===== src/rtl/burst_mem_arbiter.sv =====
// Round-robin arbiter between N cache-line channels and one burst memory port.
// A granted line is split into BURST_LEN beats, lowest beat first. Read beats are
// reassembled into a full line, which is returned with a one-cycle ch_resp pulse.
module burst_mem_arbiter #(
  parameter int unsigned NUM_CH    = 2,
  parameter int unsigned ADDR_W    = 32,
  parameter int unsigned LINE_W    = 256,
  parameter int unsigned BEAT_W    = 64,
  parameter int unsigned BURST_LEN = LINE_W / BEAT_W,
  parameter int unsigned ID_W      = (NUM_CH > 1) ? $clog2(NUM_CH) : 1
) (
  input  logic                       clk,
  input  logic                       rst,
  input  logic [NUM_CH-1:0]          ch_read,
  input  logic [NUM_CH-1:0]          ch_write,
  input  logic [NUM_CH*ADDR_W-1:0]   ch_address,
  input  logic [NUM_CH*LINE_W-1:0]   ch_wdata,
  output logic [LINE_W-1:0]          ch_rdata,
  output logic [NUM_CH-1:0]          ch_resp,
  output logic                       pmem_read,
  output logic                       pmem_write,
  output logic [ADDR_W-1:0]          pmem_address,
  output logic [BEAT_W-1:0]          pmem_wdata,
  input  logic [BEAT_W-1:0]          pmem_rdata,
  input  logic                       pmem_resp,
  output logic                       busy,
  output logic [ID_W-1:0]            grant_id
);

  localparam int unsigned CntW = (BURST_LEN > 1) ? $clog2(BURST_LEN) : 1;
  localparam int unsigned OffW = $clog2(LINE_W / 8);
  localparam logic [ADDR_W-1:0] AddrMask = ~((ADDR_W'(1) << OffW) - ADDR_W'(1));
  localparam logic [CntW-1:0]   LastBeat = CntW'(BURST_LEN - 1);
  localparam logic [ID_W-1:0]   LastCh   = ID_W'(NUM_CH - 1);

  typedef enum logic [1:0] {StIdle, StBurst, StDone} state_e;

  state_e              state_q;
  logic [ID_W-1:0]     rr_q;
  logic [ID_W-1:0]     grant_q;
  logic [CntW-1:0]     beat_q;
  logic [LINE_W-1:0]   line_q;
  logic [LINE_W-1:0]   rdata_q;
  logic [NUM_CH-1:0]   resp_q;
  logic [ADDR_W-1:0]   addr_q;
  logic                pmem_read_q;
  logic                pmem_write_q;
  logic                busy_q;

  logic [NUM_CH-1:0]   req;
  logic                any_req;
  logic                found_hi;
  logic [ID_W-1:0]     pick_hi;
  logic [ID_W-1:0]     pick_lo;
  logic [ID_W-1:0]     pick;
  logic [LINE_W-1:0]   line_fill;
  logic [ID_W-1:0]     rr_next;

  // Round-robin pick: lowest requester at/above rr_q, else lowest requester overall (wrap).
  always_comb begin
    req      = ch_read | ch_write;
    any_req  = |req;
    found_hi = 1'b0;
    pick_hi  = '0;
    pick_lo  = '0;
    for (int i = NUM_CH - 1; i >= 0; i--) begin
      if (req[i]) begin
        pick_lo = ID_W'(i);
        if (i >= int'(rr_q)) begin
          pick_hi  = ID_W'(i);
          found_hi = 1'b1;
        end
      end
    end
    pick = found_hi ? pick_hi : pick_lo;
  end

  // Current line with the incoming read beat merged into slot beat_q.
  always_comb begin
    line_fill = line_q;
    line_fill[beat_q*BEAT_W +: BEAT_W] = pmem_rdata;
  end

  assign rr_next = (grant_q == LastCh) ? '0 : grant_q + 1'b1;

  // Transfer FSM; all outputs registered so an async reset clears them immediately.
  always_ff @(posedge clk or posedge rst) begin
    if (rst) begin
      state_q      <= StIdle;
      rr_q         <= '0;
      grant_q      <= '0;
      beat_q       <= '0;
      line_q       <= '0;
      rdata_q      <= '0;
      resp_q       <= '0;
      addr_q       <= '0;
      pmem_read_q  <= 1'b0;
      pmem_write_q <= 1'b0;
      busy_q       <= 1'b0;
    end else begin
      resp_q <= '0;
      unique case (state_q)
        StIdle: begin
          if (any_req) begin
            grant_q      <= pick;
            // Write wins if a channel illegally raises both.
            pmem_write_q <= ch_write[pick];
            pmem_read_q  <= ~ch_write[pick];
            addr_q       <= ch_address[pick*ADDR_W +: ADDR_W] & AddrMask;
            line_q       <= ch_wdata[pick*LINE_W +: LINE_W];
            beat_q       <= '0;
            busy_q       <= 1'b1;
            state_q      <= StBurst;
          end
        end
        StBurst: begin
          if (pmem_resp) begin
            if (pmem_read_q) begin
              line_q <= line_fill;
            end
            if (beat_q == LastBeat) begin
              beat_q       <= '0;
              pmem_read_q  <= 1'b0;
              pmem_write_q <= 1'b0;
              resp_q       <= NUM_CH'(1) << grant_q;
              if (pmem_read_q) begin
                rdata_q <= line_fill;
              end
              state_q <= StDone;
            end else begin
              beat_q <= beat_q + 1'b1;
            end
          end
        end
        StDone: begin
          rr_q    <= rr_next;
          busy_q  <= 1'b0;
          state_q <= StIdle;
        end
        default: state_q <= StIdle;
      endcase
    end
  end

  assign ch_rdata     = rdata_q;
  assign ch_resp      = resp_q;
  assign pmem_read    = pmem_read_q;
  assign pmem_write   = pmem_write_q;
  assign pmem_address = addr_q;
  assign pmem_wdata   = pmem_write_q ? line_q[beat_q*BEAT_W +: BEAT_W] : '0;
  assign busy         = busy_q;
  assign grant_id     = grant_q;

  // A channel raising read and write together is a requester bug; it is served as a write.
  property p_no_read_and_write;
    @(posedge clk) disable iff (rst) (state_q == StIdle) |-> ((ch_read & ch_write) == '0);
  endproperty
  assert property (p_no_read_and_write)
    else $warning("burst_mem_arbiter: read and write both set on one channel, served as write");

endmodule


===== config.mk =====
export PLATFORM = asap7
export DESIGN_NAME = burst_mem_arbiter
export DESIGN_NICKNAME = d
export VERILOG_FILES = /design/src/rtl/burst_mem_arbiter.sv
export SDC_FILE = /design/constraint.sdc
export NUM_CORES = 2
export LEC_CHECK = 0
export ABC_AREA = 1
export ABC_CLOCK_PERIOD_IN_PS = 1710
export BUFFER_PORTS_ARGS = -buffer_cell BUFx2_ASAP7_75t_R
export CAP_MARGIN = 20
export CORE_ASPECT_RATIO = 1.4
export CORE_UTILIZATION = 45
export CORNER = TC
export DETAILED_ROUTE_END_ITERATION = 7
export PLACE_DENSITY = 0.72
export RECOVER_POWER = 25
export SYNTH_ARGS = -nofsm -noshare
export SYNTH_HDL_FRONTEND = slang
export SYNTH_SLANG_ARGS = --single-unit

===== constraint.sdc =====
# times in ps, capacitances in fF
create_clock -name clk -period 1710 [get_ports clk]
set_clock_uncertainty 20 [all_clocks]
set_input_delay 85.5 -clock clk [delete_from_list [all_inputs] [get_ports clk]]
set_output_delay 85.5 -clock clk [all_outputs]
set_load 5 [all_outputs]

===== asap7_excerpts/config.mk =====
# Excerpt of asap7/config.mk
# The design's config.mk overrides what is set with ?=.
export DONT_USE_CELLS          = *x1p*_ASAP7* *xp*_ASAP7*
export DONT_USE_CELLS          += SDF* ICG*
export IO_PLACER_H             ?= M4
export IO_PLACER_V             ?= M5
export PLACE_DENSITY ?= 0.60
export MIN_ROUTING_LAYER       ?= M2
export MIN_CLK_ROUTING_LAYER   ?= M4
export MAX_ROUTING_LAYER       ?= M7

===== asap7_excerpts/tech.lef =====
# Excerpt of asap7/lef/asap7_tech_1x_201209.lef
LAYER M1
  TYPE ROUTING ;
  DIRECTION VERTICAL ;
  PITCH 0.036 ;
  WIDTH 0.018 ;
END M1
LAYER M2
  TYPE ROUTING ;
  DIRECTION HORIZONTAL ;
  WIDTH 0.018 ;
  PITCH 0.045 0.036 ;
END M2
LAYER M3
  TYPE ROUTING ;
  DIRECTION VERTICAL ;
  PITCH 0.036 ;
  WIDTH 0.018 ;
END M3
LAYER M4
  TYPE ROUTING ;
  DIRECTION HORIZONTAL ;
  PITCH 0.048 ;
  WIDTH 0.024 ;
END M4
LAYER M5
  TYPE ROUTING ;
  DIRECTION VERTICAL ;
  PITCH 0.048 ;
  WIDTH 0.024 ;
END M5
LAYER M6
  TYPE ROUTING ;
  DIRECTION HORIZONTAL ;
  PITCH 0.064 ;
  WIDTH 0.032 ;
END M6
LAYER M7
  TYPE ROUTING ;
  DIRECTION VERTICAL ;
  PITCH 0.064 ;
  WIDTH 0.032 ;
  TYPE ROUTING ;
  DIRECTION VERTICAL ;
END M7
# Excerpt of asap7/lef/asap7sc7p5t_28_R_1x_220121a.lef
SITE asap7sc7p5t
  CLASS CORE ;
  SIZE 0.054 BY 0.270 ;
END asap7sc7p5t

===== asap7_excerpts/setRC.tcl =====
# Excerpt of asap7/setRC.tcl
# Resistance in kohm and capacitance in fF, per um of wire. Final timing uses extracted values instead.
set_layer_rc -layer M2 -resistance 4.62311E-02 -capacitance 1.84542E-01
set_layer_rc -layer M3 -resistance 3.63251E-02 -capacitance 1.53955E-01
set_layer_rc -layer M4 -resistance 2.03083E-02 -capacitance 1.89434E-01
set_layer_rc -layer M5 -resistance 1.93005E-02 -capacitance 1.71593E-01
set_layer_rc -layer M6 -resistance 1.18619E-02 -capacitance 1.76146E-01
set_layer_rc -layer M7 -resistance 1.25311E-02 -capacitance 1.47030E-01
set_wire_rc -signal -resistance 3.23151E-02 -capacitance 1.73323E-01
set_wire_rc -clock -resistance 5.13971E-02 -capacitance 1.44549E-01

===== asap7_excerpts/cells.lib =====
/* Parts of the Liberty data used for synthesis and timing (excerpt, values as in the source).
   Cells: for some kinds of gate, the type with the most total area after synthesis. It also covers
   part of the worst setup path after synthesis. Some of that path's arcs have their delay table, in
   full. All files have the units and conditions of the first. Everything else is left out. */
/* asap7/lib/NLDM/asap7sc7p5t_INVBUF_RVT_TT_nldm_220122.lib.gz */
library (asap7sc7p5t_INVBUF_RVT_TT_nldm_211120) {
  delay_model : table_lookup;
  capacitive_load_unit (1,ff);
  leakage_power_unit : "1pW";
  time_unit : "1ps";
  voltage_unit : "1V";
  input_threshold_pct_fall : 50;
  input_threshold_pct_rise : 50;
  nom_temperature : 25;
  nom_voltage : 0.7;
  output_threshold_pct_fall : 50;
  output_threshold_pct_rise : 50;
  slew_lower_threshold_pct_fall : 10;
  slew_lower_threshold_pct_rise : 10;
  slew_upper_threshold_pct_fall : 90;
  slew_upper_threshold_pct_rise : 90;
  operating_conditions (PVT_0P7V_25C) {
    process : 1;
    temperature : 25;
    voltage : 0.7;
  }
  lu_table_template (delay_template_7x7_x1) {
    variable_1 : input_net_transition;
    variable_2 : total_output_net_capacitance;
  }
  cell (INVx1_ASAP7_75t_R) {
    area : 0.04374;
    pin (Y) {
      direction : output;
      function : "!A";
      timing () {
        related_pin : "A";
        timing_sense : negative_unate;
        timing_type : combinational;
        cell_rise (delay_template_7x7_x1) {
          index_1 ("5, 10, 20, 40, 80, 160, 320");
          index_2 ("0.72, 1.44, 2.88, 5.76, 11.52, 23.04, 46.08");
          values ( \
            "6.90715, 9.84125, 15.5755, 26.9756, 49.6911, 95.0852, 185.841", \
            "8.69936, 11.6159, 17.3129, 28.738, 51.4415, 96.774, 187.526", \
            "11.5932, 15.2686, 21.1646, 32.4575, 55.0418, 100.506, 191.151", \
            "15.6899, 20.6986, 28.2361, 39.9619, 62.513, 107.798, 198.791", \
            "21.0838, 28.1233, 38.7407, 54.3196, 77.9532, 123.03, 213.516", \
            "28.5652, 38.3047, 53.061, 74.7708, 106.1, 154.007, 243.749", \
            "38.8422, 52.0426, 72.259, 102.852, 146.785, 210.057, 305.864" \
          );
        }
      }
    }
    pin (A) {
      direction : input;
      capacitance : 0.619928;
    }
  }
}
/* asap7/lib/NLDM/asap7sc7p5t_OA_RVT_TT_nldm_211120.lib.gz */
library (asap7sc7p5t_OA_RVT_TT_nldm_211120) {
  lu_table_template (delay_template_7x7_x1) {
    variable_1 : input_net_transition;
    variable_2 : total_output_net_capacitance;
  }
  cell (OA21x2_ASAP7_75t_R) {
    area : 0.10206;
    pin (Y) {
      direction : output;
      function : "(A1 * B) + (A2 * B)";
      timing () {
        related_pin : "A2";
        timing_sense : positive_unate;
        timing_type : combinational;
        cell_fall (delay_template_7x7_x1) {
          index_1 ("5, 10, 20, 40, 80, 160, 320");
          index_2 ("1.44, 2.88, 5.76, 11.52, 23.04, 46.08, 92.16");
          values ( \
            "23.7496, 27.2029, 32.9431, 43.0255, 62.0723, 99.6304, 174.522", \
            "25.1128, 28.5773, 34.3032, 44.415, 63.4473, 101.005, 175.893", \
            "28.2634, 31.7266, 37.4671, 47.5623, 66.6215, 104.268, 179.098", \
            "34.282, 37.7652, 43.53, 53.5663, 72.6427, 110.264, 185.039", \
            "42.9291, 46.6267, 52.5942, 62.9456, 82.053, 119.585, 194.456", \
            "55.0393, 59.0121, 65.3016, 75.7632, 95.0174, 132.842, 207.39", \
            "71.4792, 75.9554, 82.7653, 93.5677, 112.82, 150.28, 225.441" \
          );
        }
      }
    }
    pin (A1) {
      direction : input;
      capacitance : 0.554684;
    }
    pin (A2) {
      direction : input;
      capacitance : 0.584891;
    }
    pin (B) {
      direction : input;
      capacitance : 0.572654;
    }
  }
  cell (OAI21x1_ASAP7_75t_R) {
    area : 0.11664;
    leakage_power () {
      value : 140.085;
    }
    pin (Y) {
      direction : output;
      function : "(!A1 * !A2) + (!B)";
    }
    pin (A1) {
      direction : input;
      capacitance : 1.1124;
    }
    pin (A2) {
      direction : input;
      capacitance : 0.952497;
    }
    pin (B) {
      direction : input;
      capacitance : 1.25069;
    }
  }
}
/* asap7/lib/NLDM/asap7sc7p5t_SEQ_RVT_TT_nldm_220123.lib */
library (asap7sc7p5t_SEQ_RVT_TT_nldm_220123) {
  cell (DFFASRHQNx1_ASAP7_75t_R) {
    area : 0.37908;
    leakage_power () {
      value : 288.555;
    }
    pin (QN) {
      direction : output;
      function : "IQN";
    }
    pin (CLK) {
      direction : input;
      capacitance : 0.462899;
    }
    pin (D) {
      direction : input;
      capacitance : 0.561679;
    }
    pin (RESETN) {
      direction : input;
      capacitance : 0.73979;
    }
    pin (SETN) {
      direction : input;
      capacitance : 1.07945;
    }
    ff (IQN,IQNN) {
      clear : "!SETN";
      clocked_on : "CLK";
      next_state : "!D";
      preset : "!RESETN";
    }
  }
}
/* asap7/lib/NLDM/asap7sc7p5t_SIMPLE_RVT_TT_nldm_211120.lib.gz */
library (asap7sc7p5t_SIMPLE_RVT_TT_nldm_211120) {
  cell (NOR2x1_ASAP7_75t_R) {
    area : 0.08748;
    leakage_power () {
      value : 82.0628;
    }
    pin (Y) {
      direction : output;
      function : "(!A * !B)";
    }
    pin (A) {
      direction : input;
      capacitance : 1.00136;
    }
    pin (B) {
      direction : input;
      capacitance : 1.01718;
    }
  }
}

* The excerpt's cells in the synthesized netlist *
cells by type
  cell type         number  total area (um2)
  DFFASRHQNx1       550     208.494
  OAI21x1           801     93.429
  NOR2x1            654     57.212
  INVx1             850     37.179
  OA21x2            321     32.761
  other types (22)  2048    209.252
  all cells         5224    638.327

* Cell delays on the worst setup path before layout *
Ideal clock, no wire load.

start of the path
  path kind = register to output
  clock arrival at the launching flip-flop = 0.0 ps

arc by arc
  cell type    timing arc  transitions  input transition (ps)  fanout  load capacitance (fF)  cell delay (ps)  output arrival (ps)
  DFFASRHQNx1  CLK->QN     rise->fall   0.0                    6       5.09                   75.8             75.8
  INVx1        A->Y        fall->rise   52.2                   3       2.09                   26.8             102.6
  NOR2x1       B->Y        rise->fall   31.2                   3       2.26                   20.9             123.4
  BUFx2        A->Y        fall->fall   22.7                   10      9.19                   38.7             162.2
  BUFx2        A->Y        fall->fall   34.9                   10      3.92                   33.6             195.8
  AO22x1       B1->Y       fall->fall   18.3                   1       0.58                   28.3             224.1
  OA21x2       A2->Y       fall->fall   10.4                   1       5.00                   32.9             257.0

end of the path
  arrival = 257.0 ps
  data required time = 1604.5 ps
  slack = 1347.5 ps

==> results.md <==
* Fmax at 1173 MHz
* Crit path from: rst
* Final core utilization at 0.5363
* Root Driver: BUFx16f
* Total Wirelength at between 15,000 and 20,000 um
* Crit-path max FO at 110
* H-tree depth at 1
* Largest net degree at the start of global routing at 148
* Pre-CTS setup slack at 1056 ps
* M2 wire length at around 6400 um
* Core footprint at between 1000 and 1500 sq um
* Final setup fails at 0
* Later-pin clock latency in the skew report at about 95 ps
* Worst vdd ir at approximately 3100 uV
* CP Class: input pin to async pin
* Seq/Total Area, Yosys at 0.3266
* Final ANT Viol Nets at 0
* Clk sinks at between 500 and 600
* Register share of total power at 0.216
* Worst Path Required at 1801 ps
* Final HPWL DP at 13,140 um
* Synth Warn # at 1
* Grt total ovfl at 0
* Post-DR wirelength/cell at between 2 and 3 um
* Vias per inst at about 7.4
* Die area at 1575 sq um
* Area growth syn-to-layout at 18.12%
* Max-cap violations at 2
* Post-route setup slack at 857.6 ps
* Unrepaired setup endpoints after global routing: false
* Leakage dissipation at 504.8 nW
* Total power at about 3.5 mW
* Power Density at between 4000 and 5000 nW/um^2
* Clock power share at 0.102
* Drt first pass iters at 4
* GRT Util Overall at 0.1372
* Num rows at ~160
* R2R cell count at 8
* Synth unique cells at 27
* Final Hold Viols at 0
* Failing checks: capacitance limit, slew limit
* Reg2Reg Setup Slack at between 1000 and 1500 ps
* Hold path cells at 3
* Switching Share at 0.5126
* Min Clock Period, post-route at ~850 ps
* Share of cells above drive strength 1 at 0.2543
* DRC viols at 0
* Outcome: finished with violations
* Crit path capture type: async pin
* Internal Power at 1.695 mW
* Via count at between 50,000 and 60,000
* DRT iter0 DRCs at around 1,000
* Gpl congestion at around 0.63
* DR WL M3 at 8698 um
* Cells after Synth at between 5,000 and 6,000
* Pins Over Slew Limit at roughly 290
* Port-buffer cells at between 900 and 1,000
* Boundary Pins at between 1,000 and 1,500
* Fin crit share at 0.4985
* Comb power frac at 0.682
* HP Start: pmem_resp
* Slew @ Worst Pin at between 500 and 600 ps
* Critical Path Start Type: input pin
* Hold EP: state_q[0]
* Slew headroom at -0.7268
* Final #Nets at around 7,300
* CTS Buffer Depth at 3
* Number of CTS-inserted buffers at 31
* Arrival time at the worst endpoint at ~940 ps
* Mapped cell area at 638.3 sq um
* Worst r2r src: state_q[1]
* DR WL M4 at about 2900 um
* Initial Utilization at 0.4540
* Yosys reg bits at 550
* CTS tree: done
* Psw at 1.783 mW
* Post-Route Setup TNS at 0 ps
* Die W at 33.83 um
* Reg clk slew, reported paths at 18 ps
* Number of global-route vias before repair at 46,850
* First-pass GRT wire length at between 20,000 and 30,000 um
* Reg2reg end: line_q[158]
* Die height at between 40 and 50 um
* Antenna cells at 0
* Post-Syn Area per Cell at 0.1222 sq um
* HP Class: input pin to flop
-- metrics by stage --
step / area (sq um) / hold WS (ps) / std cells
2_1_floorplan: 662.5 / 34.83 / 5777
3_3_place_gp: 720.9 / 37.93 / 6819
3_5_place_dp: 720.9 / 37.37 / 6819
4_1_cts: 752.1 / 0.1405 / 7069
6_report: 754.0 / 9.924 / 7076
5_1_grt: 754.0 / 4.537 / 7076
-- worst max-delay path, cell delays in order --
cell   delay, ps
BUFx2         15
BUFx2         17
BUFx2         18
INVx1        201
BUFx2        243
BUFx3        127
BUFx3        114
-- final cells by class --
| type | count | area (sq um) |
|---|---|---|
| fillers | 7294 | 652.0 |
| well taps | 411 | 11.98 |
| repair buffers | 1259 | 96.37 |
| multi-input cells | 3388 | 358.1 |
| inverters | 856 | 37.57 |
| flip-flops and latches | 550 | 208.5 |
| tie cells | 555 | 24.28 |
| clock inverters | 15 | 1.881 |
| clock buffers | 42 | 15.24 |
-- per-layer routing --
metal	up-vias	track usage	part of all wire
M5	10	0.02538	0.032
M7	-	0	0.000054
M1	19010	-	-
M2	28490	0.3208	0.34
M3	4026	0.2675	0.47
M4	528	0.06011	0.16
M6	2	0	0.00016
-- cells in the final DEF (no fill, tap or decap), types with 112 or more instances in the layout --
cell type / count
BUFx2: 1189
INVx1: 847
OAI21x1: 801
NOR2x1: 655
DFFASRHQNx1: 550
TIEHIx1: 550
NAND2x1: 518
OA21x2: 321
AOI21x1: 260
AO21x1: 259
NAND3x1: 256
AO22x1: 128
AND3x1: 112
-- logic make-up after synthesis --
kind of cell	count (synthesis)	synth area share
AO/OA/AOI/OAI	1798	0.3135
buffers and inverters	1284	0.1122
flip-flops	550	0.3266
other	2	0.0001370
AND/OR/NAND/NOR	1590	0.2475
-- power groups by stage --
stage / combinational [mW] / sequential [mW] / clock (mW)
final: 2.37 / 0.753 / 0.354
after global routing: 2.48 / 0.762 / 0.367
after CTS: 2.35 / 0.752 / 0.355
after detailed placement: 2.31 / 0.761 / 0
after global placement: 2.29 / 0.760 / 0
after floorplan: 1.94 / 0.761 / 0
-- synth_stat cells (all sizes together) --
library cell,count,area [sq um]
NAND3,256,41.06
NOR2,656,57.50
INV,856,37.53
TIELO,1,0.04374
AND3,112,9.798
OAI22,27,3.937
AO22,128,16.80
DFFASRHQN,550,208.5
OAI21,801,93.43
NAND2,521,45.69
TIEHI,1,0.04374
AOI22,1,0.1458
OA21,321,32.76
BUF,428,34.09
AOI21,260,30.33
AND2,44,3.849
AO21,260,22.74
OR3,1,0.08748
-- timing repair --
action / 4_1_cts / 5_1_grt
setup buffers: 0 / 0
endpoints found under the hold margin: 129 / 1
resized for setup: 0 / 0
hold buffers: 193 / 1
-- worst max-delay path by stage --
stage	end	slack, ps	cells past startpoint
floorplan	beat_q[0]	67	1
global placement	line_q[218]	1061	8
detailed placement	line_q[161]	1056	9
CTS	pmem_wdata[27]	1005	6
global route	ch_rdata[50]	820	7
finish	ch_rdata[50]	858	7
-- sequential cells by signal, summed over array words and instances (netlist names) --
name,cells
pmem_address,27
ch_rdata,256
grant_id,1
ch_resp,2
busy,1
state_q,2
pmem_read,1
line_q,256
rr_q,1
beat_q,2
pmem_write,1
Note: power is estimated with default switching activity, not from simulation.
